### src/rtl/cpu_pkg.sv
// Shared CPU package: global CPU defines plus the rotate unit's op and FSM enums.
package cpu_pkg;

    // Native datapath width of the CPU.
    localparam int CPU_XLEN = 32;

    // Rotate operation encoding, matching the 2-bit op port.
    typedef enum logic [1:0] {
        OP_ROL = 2'd0,
        OP_ROR = 2'd1,
        OP_RCL = 2'd2,
        OP_RCR = 2'd3
    } rot_op_e;

    // Rotate unit sequencer states.
    typedef enum logic [1:0] {
        ST_IDLE = 2'd0,
        ST_RUN  = 2'd1,
        ST_DONE = 2'd2
    } rot_state_e;

endpackage : cpu_pkg

### src/rtl/rotate_step.sv
// Combinational rotate of one RUN step: rotates data (and carry for RCL/RCR)
// by i_step bits, where i_step is at most STEP_MAX.
module rotate_step
    import cpu_pkg::*;
#(
    parameter int WIDTH    = 32,
    parameter int AMT_W    = 5,
    parameter int STEP_MAX = 1
) (
    input  rot_op_e            i_op,
    input  logic [WIDTH-1:0]   i_data,
    input  logic               i_carry,
    input  logic [AMT_W-1:0]   i_step,
    output logic [WIDTH-1:0]   o_data,
    output logic               o_carry
);

    logic [WIDTH-1:0] w_d;
    logic             w_c;

    // Apply up to STEP_MAX single-bit rotations; positions beyond i_step pass through.
    always_comb begin
        // NOTE: blocking assignments here are intentional - each loop pass
        // must see the value produced by the previous pass.
        w_d = i_data;
        w_c = i_carry;
        for (int i = 0; i < STEP_MAX; i++) begin
            if (i < int'(i_step)) begin
                case (i_op)
                    OP_ROL: begin
                        w_d = {w_d[WIDTH-2:0], w_d[WIDTH-1]};
                        w_c = w_d[0];
                    end
                    OP_ROR: begin
                        w_d = {w_d[0], w_d[WIDTH-1:1]};
                        w_c = w_d[WIDTH-1];
                    end
                    // The carry is the extra MSB of a (WIDTH+1)-bit ring.
                    OP_RCL:  {w_c, w_d} = {w_d, w_c};
                    default: {w_c, w_d} = {w_d[0], w_c, w_d[WIDTH-1:1]};
                endcase
            end
        end
        o_data  = w_d;
        o_carry = w_c;
    end

endmodule : rotate_step

### src/rtl/rotate_unit.sv
// Multi-cycle rotate unit (ROL/ROR/RCL/RCR) with IDLE/RUN/DONE sequencer.
// Define ROTATE_UNIT_MULTI_STEP_EN to rotate up to 4 bits per cycle instead of 1;
// results are identical in both builds, only latency changes.
module rotate_unit
    import cpu_pkg::*;
#(
    parameter int WIDTH = 32,
    parameter int AMT_W = 5
) (
    input  logic               clk,
    input  logic               rst_n,
    input  logic               enable,
    input  logic               start,
    input  logic [1:0]         op,
    input  logic [WIDTH-1:0]   operand_a,
    input  logic [AMT_W-1:0]   amount,
    input  logic               carry_in,
    output logic               busy,
    output logic               done,
    output logic [WIDTH-1:0]   result,
    output logic               carry_out
);

`ifdef ROTATE_UNIT_MULTI_STEP_EN
    localparam int STEP_MAX = 4;
`else
    localparam int STEP_MAX = 1;
`endif

    rot_state_e         r_state;
    rot_state_e         w_state_next;
    rot_op_e            r_op;
    logic [WIDTH-1:0]   r_data;
    logic               r_carry;
    logic [AMT_W-1:0]   r_remaining;
    logic [WIDTH-1:0]   r_result;
    logic               r_carry_out;

    logic               w_accept;
    logic               w_last;
    logic [AMT_W-1:0]   w_step;
    logic [WIDTH-1:0]   w_step_data;
    logic               w_step_carry;

    // Bits to rotate this cycle: the smaller of what is left and STEP_MAX.
    assign w_step = (r_remaining > AMT_W'(STEP_MAX)) ? AMT_W'(STEP_MAX) : r_remaining;

    rotate_step #(
        .WIDTH    (WIDTH),
        .AMT_W    (AMT_W),
        .STEP_MAX (STEP_MAX)
    ) u_step (
        .i_op    (r_op),
        .i_data  (r_data),
        .i_carry (r_carry),
        .i_step  (w_step),
        .o_data  (w_step_data),
        .o_carry (w_step_carry)
    );

    // Next-state logic: accept start in IDLE/DONE, count down in RUN; enable low freezes everything.
    always_comb begin
        w_state_next = r_state;
        w_accept     = 1'b0;
        w_last       = 1'b0;
        if (enable) begin
            case (r_state)
                ST_IDLE, ST_DONE: begin
                    if (start) begin
                        w_accept     = 1'b1;
                        w_state_next = (amount == '0) ? ST_DONE : ST_RUN;
                    end else if (r_state == ST_DONE) begin
                        w_state_next = ST_IDLE;
                    end
                end
                ST_RUN: begin
                    w_last = (w_step == r_remaining);
                    if (w_last) begin
                        w_state_next = ST_DONE;
                    end
                end
                default: w_state_next = ST_IDLE;
            endcase
        end
    end

    // State register; reset aborts any operation in flight.
    always_ff @(posedge clk or negedge rst_n) begin
        // NOTE: sequential state uses non-blocking assignments so every
        // register samples pre-edge values regardless of block ordering.
        if (!rst_n) begin
            r_state <= ST_IDLE;
        end else begin
            r_state <= w_state_next;
        end
    end

    // Operand capture, per-step rotation and result latch.
    always_ff @(posedge clk or negedge rst_n) begin
        if (!rst_n) begin
            r_op        <= OP_ROL;
            r_data      <= '0;
            r_carry     <= 1'b0;
            r_remaining <= '0;
            r_result    <= '0;
            r_carry_out <= 1'b0;
        end else if (enable) begin
            if (w_accept) begin
                r_op        <= rot_op_e'(op);
                r_data      <= operand_a;
                r_carry     <= carry_in;
                r_remaining <= amount;
                if (amount == '0) begin
                    r_result    <= operand_a;
                    r_carry_out <= carry_in;
                end
            end else if (r_state == ST_RUN) begin
                r_data      <= w_step_data;
                r_carry     <= w_step_carry;
                // Saturating decrement: the counter never wraps below zero.
                r_remaining <= (r_remaining >= w_step) ? (r_remaining - w_step) : '0;
                if (w_last) begin
                    r_result    <= w_step_data;
                    r_carry_out <= w_step_carry;
                end
            end
        end
    end

    assign busy      = (r_state == ST_RUN);
    assign done      = (r_state == ST_DONE);
    assign result    = r_result;
    assign carry_out = r_carry_out;

endmodule : rotate_unit
### config.mk
export PLATFORM = asap7
export DESIGN_NAME = rotate_unit
export DESIGN_NICKNAME = d
export VERILOG_FILES = /design/src/rtl/cpu_pkg.sv /design/src/rtl/rotate_step.sv /design/src/rtl/rotate_unit.sv
export SDC_FILE = /design/constraint.sdc
export NUM_CORES = 1
export LEC_CHECK = 0
export ABC_AREA = 0
export BUFFER_PORTS_ARGS = -buffer_cell BUFx2_ASAP7_75t_R
export CAP_MARGIN = 20
export CORE_MARGIN = 1
export CORE_UTILIZATION = 58
export CORNER = WC
export CTS_CLUSTER_DIAMETER = 5
export DETAILED_ROUTE_END_ITERATION = 7
export MAX_ROUTING_LAYER = M5
export PLACE_DENSITY = 0.81
export RECOVER_POWER = 50
export SLEW_MARGIN = 10
export SYNTH_ARGS = -nofsm -noshare
export SYNTH_HDL_FRONTEND = slang
export SYNTH_SLANG_ARGS = --single-unit
### constraint.sdc
# times in ps, capacitances in fF
create_clock -name clk -period 500 [get_ports clk]
set_clock_uncertainty 10 [all_clocks]
set_input_delay 75 -clock clk [delete_from_list [all_inputs] [get_ports clk]]
set_output_delay 75 -clock clk [all_outputs]
set_load 1 [all_outputs]
After elaboration in Yosys (flattened, before gate mapping)
Index checks and enable logic that the tools add are counted.
{ "classes": {"n_eq_ne": 8, "order_cmp": 3, "n_addsub": 1, "n_reduce_logical": 11, "mux": 30} }
{ "op_table": {"columns": ["cell", "n"], "rows": [
  ["two-way mux 32 bit", 7],
  ["one-hot mux 32 bit (3 select lines)", 1],
  ["two-way mux 5 bit", 4],
  ["two-way mux 1 bit", 13],
  ["two-way mux 2 bit", 4],
  ["equality test 5 bit", 1],
  ["greater-or-equal comparator 5 bit", 1],
  ["greater-than comparator 5 x 1 -> 1 bit (second input constant)", 1],
  ["zero test 5 bit", 1],
  ["less-than comparator 1 x 5 -> 1 bit (first input constant)", 1],
  ["subtractor 5 bit", 1],
  ["equality test 2 x 1 -> 1 bit (second input constant)", 2],
  ["equality test 2 bit (second input constant)", 2],
  ["zero test 2 bit", 2],
  ["inequality test 2 x 1 -> 1 bit (second input constant)", 2],
  ["one-hot mux 2 bit (2 select lines)", 1],
  ["AND reduction 2 bit", 2],
  ["AND reduction 4 bit", 1],
  ["nonzero test 2 bit", 2],
  ["OR reduction 2 bit", 2],
  ["inequality test 3 bit (second input constant)", 1],
  ["AND reduction 3 bit", 1]
]} }
{ "totals": {"output_inout_bits": 35, "elab_cells": 60, "input_bits": 44, "ff_bits": 75} }

Depth between registers and ports, before layout
Gate-level depths: netlist of the first run.
{ "logic_depth": {"ltp_word": 8, "mapped_depth": 8, "mapped_depth_nobuf": 5} }

Modules after synthesis
Synthesis of the first run repeated with hierarchy kept, for this count alone.
{ "hier_totals": {"hier_cells": 620, "hier_area_um2": 79.271} }
{ "modules_own_cells": {"columns": ["module", "area_each_um2", "cells_each", "seq_area_each_um2", "n_inst"], "rows": [
  ["rotate_unit", 64.925, 467, 28.431, 1],
  ["rotate_step", 14.347, 153, 0.000, 1]
]} }

Least setup slack after synthesis of the first run
No wires, ideal clock.
{ "synth_timing": {"path_type": "register to register", "from": "reg r_state[0]", "to": "reg r_result[4] (netlist: result[4])", "path_stages_with_launch": 8, "t_required_ps": 456.7, "setup_ps": 33.3, "path_buffers": 3, "t_arrival_ps": 386.1, "path_slack_ps": 70.7, "period_less_slack_ps": 429.3, "cell_sequence": "DFFASRHQNx1 > INVx2 > OR3x1 > BUFx2 > BUFx3 > NAND2x1 > AO32x1 > BUFx2"} }
{ "synth_between": {"elab_chain_cells": 6, "elab_cells_between_ends": 13, "classes_between": "3 x eq/ne; 5 x mux; 5 x reduce/logical"} }
{ "synth_rtl": {"columns": ["item", "line", "rtl"], "rows": [
  ["start, declared", "rotate_unit.sv:30", "rot_state_e r_state;"],
  ["start signal, assigned", "rotate_unit.sv:94", "r_state <= w_state_next;"],
  ["equality test 2 bit / zero test 2 bit (equally long branches)", "rotate_unit.sv:67", "case (r_state)"],
  ["OR reduction 2 bit", "rotate_unit.sv:67", null],
  ["two-way mux 1 bit", "rotate_unit.sv:67", null],
  ["two-way mux 1 bit", "rotate_unit.sv:66", "if (enable) begin"],
  ["inequality test 2 x 1 -> 1 bit (no source line) / nonzero test 2 bit (equally long branches)", null, null],
  ["AND reduction 4 bit (no source line)", null, null],
  ["end signal, assigned", "rotate_unit.sv:114", "r_result <= operand_a;"],
  ["end signal, assigned", "rotate_unit.sv:123", "r_result <= w_step_data;"],
  ["end, declared", "rotate_unit.sv:36", "logic [WIDTH-1:0] r_result;"]
]} }
Several ways; a longest one is shown, not always the timed one.
A chain may end at the register's enable or synchronous reset.

Worst setup path in the final report of the first run
{ "layout_timing": {"from": "reg r_remaining[3]", "to": "reg r_remaining[2]"} }
{ "layout_between": {"elab_chain_cells": 6, "elab_cells_between_ends": 7, "classes_between": "1 x add/sub; 2 x order compare; 4 x mux"} }
{ "layout_rtl": {"columns": ["item", "line", "rtl"], "rows": [
  ["start, declared", "rotate_unit.sv:35", "logic [AMT_W-1:0] r_remaining;"],
  ["start signal, assigned", "rotate_unit.sv:112", "r_remaining <= amount;"],
  ["start signal, assigned", "rotate_unit.sv:121", "r_remaining <= (r_remaining >= w_step) ? (r_remaining - w_step) : '0;"],
  ["greater-than comparator 5 x 1 -> 1 bit", "rotate_unit.sv:46", "assign w_step = (r_remaining > AMT_W'(STEP_MAX)) ? AMT_W'(STEP_MAX) : r_remaining;"],
  ["two-way mux 5 bit", "rotate_unit.sv:46", null],
  ["subtractor 5 bit / greater-or-equal comparator 5 bit (equally long branches)", "rotate_unit.sv:121", null],
  ["two-way mux 5 bit *", "rotate_unit.sv:121", null],
  ["two-way mux 5 bit *", "rotate_unit.sv:117", "end else if (r_state == ST_RUN) begin"],
  ["two-way mux 5 bit *", "rotate_unit.sv:108", "if (w_accept) begin"]
]} }
Every way passes the cells marked *; elsewhere a longest branch is shown, timed or not. The select of a mux whose other input is x is not followed.

==> results of run 1 <==
metal layers:
metal  up-vias  track usage [%]  routed length, um
M3         376             21.4                704
M1        1982                -                  -
M5           0             3.34                 48
M7           -                -                  0
M2        2872             24.3                516
M6           0                -                  0
M4          54             2.31                151
state kept, by name, summed over array words and instances (netlist names):
name / count
r_state: 2
r_data: 32
r_remaining: 5
carry_out: 1
r_carry: 1
result: 32
r_op: 2
how the worst max path moves through the flow:
stage	endpoint	slack (ps)	cells after the start
5_1_grt	r_remaining[2]$_DFFE_PN0P_	22	6
3_3_place_gp	r_remaining[2]$_DFFE_PN0P_	51	6
4_1_cts	r_remaining[2]$_DFFE_PN0P_	39	6
3_5_place_dp	r_remaining[2]$_DFFE_PN0P_	40	6
2_1_floorplan	result[4]$_DFFE_PN0P_	71	7
6_report	r_remaining[2]$_DFFE_PN0P_	36	6
layout by cell type (no fill, tap or decap):
cell type / Yosys / layout
NOR2x1: 1 / 1
TIEHIx1: 1 / 75
AND4x1: 5 / 5
DFFASRHQNx1: 75 / 75
NAND2x2: 1 / 1
OAI22x1: 4 / 4
OR2x2: 1 / 1
NAND2x1: 35 / 35
AO21x1: 13 / 12
OA211x2: 6 / 6
BUFx8: 0 / 4
NAND3x1: 1 / 1
AO22x1: 30 / 30
AND2x2: 35 / 35
INVx3: 0 / 1
BUFx6f: 3 / 3
OR5x1: 1 / 1
AOI22x1: 2 / 2
AND3x1: 2 / 2
OA22x2: 2 / 2
OR3x1: 5 / 5
AO221x1: 32 / 32
AO32x1: 29 / 29
AO222x2: 1 / 1
INVx2: 1 / 2
AO21x2: 1 / 2
AOI21x1: 5 / 5
BUFx5: 0 / 2
BUFx4: 0 / 9
INVx1: 74 / 73
BUFx2: 32 / 93
OA21x2: 88 / 88
AO33x2: 1 / 1
OAI21x1: 1 / 1
cells in the mapped netlist, drive strengths merged:
| cell | count | area share [%] |
|---|---|---|
| OA21 | 88 | 13 |
| BUF | 75 | 8.9 |
| DFFASRHQN | 75 | 40 |
| INV | 75 | 4.6 |
| NAND2 | 36 | 4.5 |
| AND2 | 35 | 4.3 |
| AO221 | 32 | 6.6 |
| AO22 | 30 | 5.5 |
| AO32 | 29 | 4.8 |
| AO21 | 14 | 1.7 |
| OA211 | 6 | 0.99 |
| AND4 | 5 | 0.72 |
| AOI21 | 5 | 0.82 |
| OR3 | 5 | 0.62 |
| OAI22 | 4 | 0.82 |
| AND3 | 2 | 0.25 |
| AOI22 | 2 | 0.41 |
| OA22 | 2 | 0.41 |
| AO222 | 1 | 0.25 |
| AO33 | 1 | 0.21 |
| NAND3 | 1 | 0.23 |
| NOR2 | 1 | 0.12 |
| OAI21 | 1 | 0.16 |
| OR2 | 1 | 0.12 |
| OR5 | 1 | 0.16 |
| TIEHI | 1 | 0.062 |
report_power, final:
part | switching, W | internal, W | leakage, nW
sequential | 0.0000517 | 0.000242 | 178
combinational | 0.000216 | 0.000268 | 462
clock | 0.0000458 | 0.0000484 | 30.1
critical path: cells and delay by family, from the launching register on:
family / cells / cell delay, ps
and+or+nand+nor: 4 / 207
buffers and inverters: 2 / 114
DFF: 1 / 108
per-stage QoR:
stage	worst slack (ps)	power (W)	hold slack [ps]
finish	35.6	0.000872	10.4
global route	21.7	0.000907	7.88
CTS	38.5	0.000870	2.10
detailed placement	39.7	0.000778	72.3
global placement	51.2	0.000770	74.2
floorplan	70.7	0.000739	36.8
logic make-up after synthesis:
family                 count (synthesis)  share of synthesized area, %
AO/OA/AOI/OAI                        215                          35.3
buffers and inverters                150                          13.5
flip-flops                            75                          40.0
other                                  1                        0.0616
AND/OR/NAND/NOR                       87                          11.0
area by class of cell:
| class | instances | area [sq um] |
|---|---|---|
| clock buffers | 14 | 1.69 |
| clock inverters | 1 | 0.0729 |
| fillers | 629 | 39.5 |
| inverters | 75 | 3.31 |
| multi-input cells | 302 | 33.0 |
| flip-flops and latches | 75 | 28.4 |
| well taps | 80 | 2.33 |
| tie cells | 75 | 3.28 |
| repair buffers | 97 | 7.38 |
==> metrics.md, run 1 <==
| Metric | Value |
|---|---|
| Status | `complete, no violations` |
| Min-Delay Startpoint | `operand_a[31]` |
| Synth warnings | `1` |
| H-tree level count | `3` |
| CTS tree | `built` |
| Design area | `79.4 sq um` |
| Routed WL per cell | `1.97 um` |
| Detailed Routing Iterations Pass 1 | `4` |
| Detail Route Antenna Nets | `0` |
| Util after Layout | `between 60 and 70%` |
| Sink Count | `75` |
| Worst-Skew Late Latency | `92 ps` |
| Row Count | `40` |
| Hold-fix buffers, CTS | `1` |
| Die Ht | `13.1 um` |
| CTS Buf Count | `9` |
| Non-filler cells, final | `around 720` |
| Unrepaired setup endpoints after global routing | `false` |
| Final setup violation count | `0` |
| CP Launch Point | `r_remaining[3]$_DFFE_PN0P_` |
| Hold Fails Final Rpt | `0` |
| Worst setup EP type | `flip-flop` |
| Largest stage delay on the critical path | `108 ps` |
| Distinct cells, synth | `32` |
| Largest net degree at the start of global routing | `53` |
| Post-Syn Area per Cell | `around 0.13 sq um` |
| Ant. Diodes | `0` |
| WHS Endpoint | `r_data[31]$_DFFE_PN0P_` |
| Layout area overhead | `11.8%` |
| Power density over the cells | `~11000 nW/um^2` |
| Clock-pin slew on the worst setup and hold paths | `34 ps` |
| Setup CP Type | `reg -> reg` |
| Root buf cell | `BUFx4` |
| Worst r2r src | `r_remaining[3]$_DFFE_PN0P_` |
| Setup Fix Bufs, Post-CTS | `0` |
| Via Count | `around 5.3k` |
| # IOs | `79` |
| Slew margin rel. | `10.4%` |
| Initial core utilization | `59.7%` |
| Port buffer count | `78` |
| Die X-Extent | `about 13 um` |
| Post-cts resize count | `0` |
| Max-cap violations | `0` |
| Peak supply drop | `5570 uV` |
| Post-synthesis instance area | `roughly 71 sq um` |
| Placed Instance Area | `approximately 78 sq um` |
| Least-Margin Pin Slew | `~290 ps` |
| Worst r2r dst | `r_remaining[2]$_DFFE_PN0P_` |
| Tmin final | `roughly 460 ps` |
| Crit path required time | `about 560 ps` |
| Critical Path Source Type | `flip-flop` |
| Net count, final | `roughly 680` |
| Max Clock Freq | `2150 MHz` |
| First-pass GRT wire length | `about 2300 um` |
| Period utilization | `92.9%` |
| Congestion Overflow GR | `0` |
| Worst-path fanout max | `17` |
| Arrival @ worst endpoint | `between 500 and 600 ps` |
| Die area | `between 150 and 200 sq um` |
| Fin. max-slew vios | `0` |
| Max clock buf depth | `2` |
| Layout cell share with drive strength beyond 1 | `39.3%` |
| Setup tns final | `0 ps` |
| Core Area | `~120 sq um` |
| Cells after Synth | `around 530` |
| Worst Hold Path Cells | `3` |
| DRC | `0` |
| Worst R2R Setup Slack | `between 30 and 40 ps` |
| HP Class | `in -> reg` |
| Via density | `roughly 7.3` |
| Slowest cell on crit path | `DFFASRHQNx1` |
| Worst-path cell chain | `AND4x1 -> BUFx2 -> INVx1 -> AND3x1 -> OR3x1 -> NAND2x1` |
| HPWL Detailed | `roughly 980 um` |
| All-Layer GR Usage | `a little over an eighth` |
| WL final | `around 1400 um` |
| Cell count after placement | `between 700 and 800` |
| R2R depth | `6` |
| Post-synthesis sequential area ratio | `~40%` |
| Initial drt markers | `166` |
| Leakage | `around 670 nW` |
| Number of synthesized register bits | `75` |
| Vias in the first global route | `roughly 5.0k` |
| Routability congestion estimate | `between 0.5 and 0.6` |
(Power assumes the default switching activity.)
==> run 2: changes to the inputs <==
Settings changed: CORE_UTILIZATION 58 to 55, PLACE_DENSITY 0.81 to 0.77.
==> run 2 against run 1 <==
Flip-flop and latch count is the same. Clock power decreased by 16%. Clock-buffer cell count fell by 2. Die area increased by 4.6%. Total power decreased by 1.5%. Combinational power hardly changed. Core utilization is 3.3 points lower. Non-clock buffer count increased by 2. Global-route usage is 0.66 points lower. Critical path type unchanged.
==> metrics.md, run 2 (synthesized netlist as in run 1, its figures left out) <==
| Metric | Value |
|---|---|
| Routed WL per cell | `a little over 2 um` |
| Status | `complete, no violations` |
| Layout cell share with drive strength beyond 1 | `between 30 and 40%` |
| Placed Instance Area | `between 70 and 80 sq um` |
| Clock-pin slew on the worst setup and hold paths | `around 33 ps` |
| WL final | `between 1000 and 1500 um` |
| Arrival @ worst endpoint | `approximately 540 ps` |
| Max-cap violations | `0` |
| Slew margin rel. | `10.4%` |
| Commonest cells after routing, fill and taps aside | `BUFx2, OA21x2, DFFASRHQNx1, TIEHIx1, INVx1` |
| CP Buf/Inv Count | `1` |
| Unrepaired setup endpoints after global routing | `false` |
| Root buf cell | `BUFx4` |
| CTS tree | `built` |
| Design area | `79.3 sq um` |
| Setup CP Type | `reg -> reg` |
| Setup Fix Bufs, Post-CTS | `0` |
| Least-Margin Pin Slew | `about 290 ps` |
| M4 WL | `roughly 150 um` |
| Clk pwr share | `9.2%` |
| Commonest non-fill, non-tap cell in the layout | `BUFx2` |
| First-pass GRT wire length | `approximately 2300 um` |
| Layout area overhead | `11.6%` |
| Routability congestion estimate | `approximately 0.55` |
| Initial drt markers | `~240` |
| Fill count | `~700` |
| CP top delay family | `compound AO/OA/AOI/OAI gates` |
| Congestion Overflow GR | `0` |
| Max clock buf depth | `2` |
| Register area | `28.4 sq um` |
| P_int | `0.000547 W` |
| CTS Buf Count | `9` |
| Port buffer count | `around 80` |
| DRT M2 WL | `544 um` |
| Slowest cell on crit path | `DFFASRHQNx1` |
| Period utilization | `around 93%` |
| Detail Route Antenna Nets | `0` |
| Hold Fails Final Rpt | `0` |
| Sw frac | `36.2%` |
| Die X-Extent | `13.4 um` |
| Min-Delay Startpoint | `amount[4]` |
| Tmin final | `between 400 and 500 ps` |
| Row Count | `a little over 40` |
| Crit path required time | `about 570 ps` |
| Critical Path Source Type | `flip-flop` |
| CP Launch Point | `r_remaining[3]$_DFFE_PN0P_` |
| H-tree level count | `3` |
| Leakage | `666 nW` |
| M3 wire len | `about 720 um` |
| Ant. Diodes | `0` |
| Area of the multi-input gates | `roughly 33 sq um` |
| Initial core utilization | `a little under three fifths` |
| Core Area | `125 sq um` |
| Via density | `~7.4` |
| Net count, final | `between 600 and 700` |
| # IOs | `79` |
| Reg power frac | `between 30% and 40%` |
| Power density over the cells | `around 11000 nW/um^2` |
| Max Clock Freq | `2150 MHz` |
| Fin. max-slew vios | `0` |
| Largest stage delay on the critical path | `between 100 and 150 ps` |
| Vias in the first global route | `between 4k and 5k` |
| Via Count | `roughly 5.3k` |
| Worst-Skew Late Latency | `between 90 and 100 ps` |
| Detailed Routing Iterations Pass 1 | `4` |
| Largest net degree at the start of global routing | `53` |
| Logic gate share of total power | `56.5%` |
| Final setup violation count | `0` |
| HPWL Detailed | `slightly below 1000 um` |
| All-Layer GR Usage | `a little over an eighth` |
| Worst setup EP type | `flip-flop` |
| Die area | `179 sq um` |
| Worst r2r src | `r_remaining[3]$_DFFE_PN0P_` |
| Peak supply drop | `5780 uV` |
| HP Class | `in -> reg` |
| DRC | `0` |
| P_sw | `0.000311 W` |
| Worst-path fanout max | `32` |
| Fin Hold WS | `7.64 ps` |
| Sink Count | `75` |
| Die Ht | `about 13 um` |
| Setup tns final | `0 ps` |
| Worst-path cell chain | `AND4x1 -> BUFx3 -> AO221x1 -> OA21x2 -> NAND2x1 -> AO32x1` |
-- run 2: cell count changes in the layout (fill, tap and decap cells not counted), sizes merged --
cell | before | now
INV | 76 | 75
-- run 2: cell type report --
cell class                 instances  share of cell area [%]
multi-input combinational        302                    41.6
sequential                        75                    35.9
timing repair buffer              99                    9.64
tie                               75                    4.14
clock buffer                      12                    1.60
inverter                          75                    4.18
tap                               82                    3.02
-- run 2: repair_timing --
| item | 4_1_cts | 5_1_grt |
|---|---|---|
| gates resized for setup | 0 | 1 |
| endpoints found under the hold margin | 1 | 5 |
| endpoints found under the setup margin | 0 | 52 |
| hold buffers | 1 | 1 |
-- run 2: power groups by stage --
| stage | Sequential, W | Clock (W) | Combinational [W] |
|---|---|---|---|
| 5_1_grt | 0.000300 | 0.0000847 | 0.000509 |
| 3_3_place_gp | 0.000296 | 0 | 0.000477 |
| 4_1_cts | 0.000294 | 0.0000800 | 0.000485 |
| 6_report | 0.000295 | 0.0000787 | 0.000485 |
| 2_1_floorplan | 0.000288 | 0 | 0.000451 |
| 3_5_place_dp | 0.000297 | 0 | 0.000484 |
-- run 2: through the flow --
step	setup WS (ps)	power [W]	utilization, %	instances
after floorplan	70.7	0.000739	-	602
after global placement	26.8	0.000773	62.4	706
after detailed placement	16.1	0.000781	62.4	706
after CTS	10.1	0.000860	63.4	719
after global routing	23.4	0.000893	63.4	720
final	34.0	0.000859	63.4	720
-- run 2: final timing paths --
path	slack [ps]	depth (start not counted)	to
max	34	6	result[13]$_DFFE_PN0P_
min	8	2	r_remaining[4]$_DFFE_PN0P_
max reg2reg	34	6	result[13]$_DFFE_PN0P_
min reg2reg	75	1	result[31]$_DFFE_PN0P_
max in group asynchronous	200	3	result[6]$_DFFE_PN0P_
min in group asynchronous	50	2	result[24]$_DFFE_PN0P_
-- run 2: per-layer routing --
| metal | part of all wire [%] | up-vias | track usage, % |
|---|---|---|---|
| M1 | - | 1983 | - |
| M4 | 10 | 51 | 1.99 |
| M2 | 37 | 2903 | 24.3 |
| M7 | 0 | - | - |
| M5 | 3.2 | 0 | 3.04 |
| M6 | 0 | 0 | - |
| M3 | 49 | 407 | 19.6 |
-- run 2: worst reg2reg max path, stage delays in order, from the launching register on --
cell and delay, ps:
DFFASRHQNx1 106, AND4x1 87, BUFx3 86, AO221x1 67, OA21x2 35, NAND2x1 19, AO32x1 47
==> run 3: changes to the inputs <==
Settings changed: MAX_ROUTING_LAYER M5 to default.
==> run 3 against run 2 <==
Die area unchanged. Combinational power is essentially flat. Clock-buffer cell count did not move. Sequential power barely moved. Worst setup slack gained 4.6 ps. Maximum frequency increased by 1.0%. Global-route usage shrank 2.9 points. Critical path depth stayed put. Core utilization increased by 0.058 points. First-iteration DRC count is 8.1% lower. Flip-flop and latch count stayed put. Critical endpoint is now r_data[13]$_DFFE_PN0P_.
==> metrics.md, run 3 (synthesized netlist as in run 1, its figures left out) <==
| Metric | Value |
|---|---|
| Power density over the cells | `around 11000 nW/um^2` |
| Sink Count | `between 70 and 80` |
| Worst-path fanout max | `32` |
| Peak supply drop | `approximately 6300 uV` |
| Hold Fails Final Rpt | `0` |
| Leakage | `roughly 670 nW` |
| Vias in the first global route | `a little under 5k` |
| Detail Route Antenna Nets | `0` |
| Initial core utilization | `between 50% and 60%` |
| Initial drt markers | `216` |
| DRC | `0` |
| Max-cap violations | `0` |
| Setup tns final | `0 ps` |
| Register area | `~28 sq um` |
| Max Clock Freq | `2170 MHz` |
| Worst-Skew Late Latency | `slightly above 90 ps` |
| Layout cell share with drive strength beyond 1 | `between 30% and 40%` |
| Via Count | `between 5k and 6k` |
| Row Count | `41` |
| HPWL Detailed | `982 um` |
| Tmin final | `around 460 ps` |
| Area of the multi-input gates | `between 30 and 40 sq um` |
| All-Layer GR Usage | `between 10% and 20%` |
| Root buf cell | `BUFx4` |
| CTS Buf Count | `9` |
| Worst setup EP type | `flip-flop` |
| Core Area | `roughly 120 sq um` |
| Commonest non-fill, non-tap cell in the layout | `BUFx2` |
| Final setup violation count | `0` |
| Period utilization | `92.3%` |
| Die Ht | `13.4 um` |
| Ant. Diodes | `0` |
| Crit path required time | `574 ps` |
| Fin. max-slew vios | `0` |
| Port buffer count | `around 80` |
| Design Power | `~0.00086 W` |
| H-tree level count | `3` |
| HP Class | `in -> reg` |
| Unrepaired setup endpoints after global routing | `false` |
| Critical Path Source Type | `flip-flop` |
| Status | `complete, no violations` |
| Via density | `7.46` |
| Net count, final | `between 600 and 700` |
| WL final | `around 1500 um` |
| Final Worst Setup Slack | `38.6 ps` |
| Clock-pin slew on the worst setup and hold paths | `around 32 ps` |
| Least-Margin Pin Slew | `~310 ps` |
| # IOs | `slightly below 80` |
| Fill count | `just under 700` |
| Congestion Overflow GR | `0` |
| Die X-Extent | `roughly 13 um` |
| Detailed Routing Iterations Pass 1 | `4` |
| CTS tree | `built` |
| Layout area overhead | `11.7%` |
| Routed WL per cell | `between 2 and 2.5 um` |
| Setup Fix Bufs, Post-CTS | `0` |
| Setup Slack @ Placement | `18.1 ps` |
| Routability congestion estimate | `0.526` |
| Max clock buf depth | `2` |
| Commonest cells after routing, fill and taps aside | `BUFx2, OA21x2, DFFASRHQNx1, TIEHIx1, INVx1` |
| Setup CP Type | `reg -> reg` |
| First-pass GRT wire length | `around 2300 um` |
| Slew margin rel. | `under 10%` |
| Largest net degree at the start of global routing | `53` |
| Arrival @ worst endpoint | `~540 ps` |
| Die area | `179 sq um` |
[run 3: stage by stage]
step,hold WS [ps],std cells,util [%],area (sq um)
after floorplan,36.8,602,-,74.3
after global placement,73.2,706,62.4,77.9
after detailed placement,74.8,706,62.4,77.9
after CTS,1.78,719,63.5,79.3
after global routing,6.14,720,63.5,79.3
final,11.8,720,63.5,79.3
[run 3: critical path: stages (launching register included)]
cell	delay, ps
DFFASRHQNx1	106
AND4x1	86
BUFx3	87
AO221x1	61
OA21x2	34
NAND2x1	18
AO22x1	48
[run 3: layout make-up]
type	count	share of cell area, %
Clock buffer	12	1.69
Inverter	75	4.17
Multi-Input combinational cell	302	41.5
Sequential cell	75	35.8
Tap cell	82	3.01
Tie cell	75	4.13
Timing Repair Buffer	99	9.63
[run 3: path summary, 6_finish.rpt]
kind                       slack (ps)                       start                      to  depth (start not counted)
max                                39  r_remaining[3]$_DFFE_PN0P_  r_data[13]$_DFFE_PN0P_                          6
min                                12               operand_a[31]  r_data[31]$_DFFE_PN0P_                          3
max reg2reg                        39  r_remaining[3]$_DFFE_PN0P_  r_data[13]$_DFFE_PN0P_                          6
min reg2reg                        75       carry_out$_DFFE_PN0P_   carry_out$_DFFE_PN0P_                          1
max in group asynchronous         220                       rst_n   result[5]$_DFFE_PN0P_                          2
min in group asynchronous          31                       rst_n  result[24]$_DFFE_PN0P_                          1
[run 3: repair_timing]
item / 4_1_cts / 5_1_grt
hold buffers: 1 / 1
resized for setup: 0 / 1
hold endpoints to repair: 1 / 1
endpoints found under the setup margin: 0 / 40
[run 3: where the power goes]
part           total (W)  internal, W  switching, W  leakage, nW
Sequential      0.000294     0.000242     0.0000525          178
Combinational   0.000486     0.000270      0.000215          467
Clock          0.0000810    0.0000373     0.0000437         22.4
Total           0.000861     0.000549      0.000311          667
[run 3: routing by layer]
layer	routed length [um]	share of wire, %	GRT usage [%]	vias up
M1	-	-	-	1983
M2	503	35	23.8	2857
M3	690	48	19.3	477
M4	200	14	3.02	56
M5	57	3.9	3.76	0
M6	0	0	0	0
M7	0	0	0	-
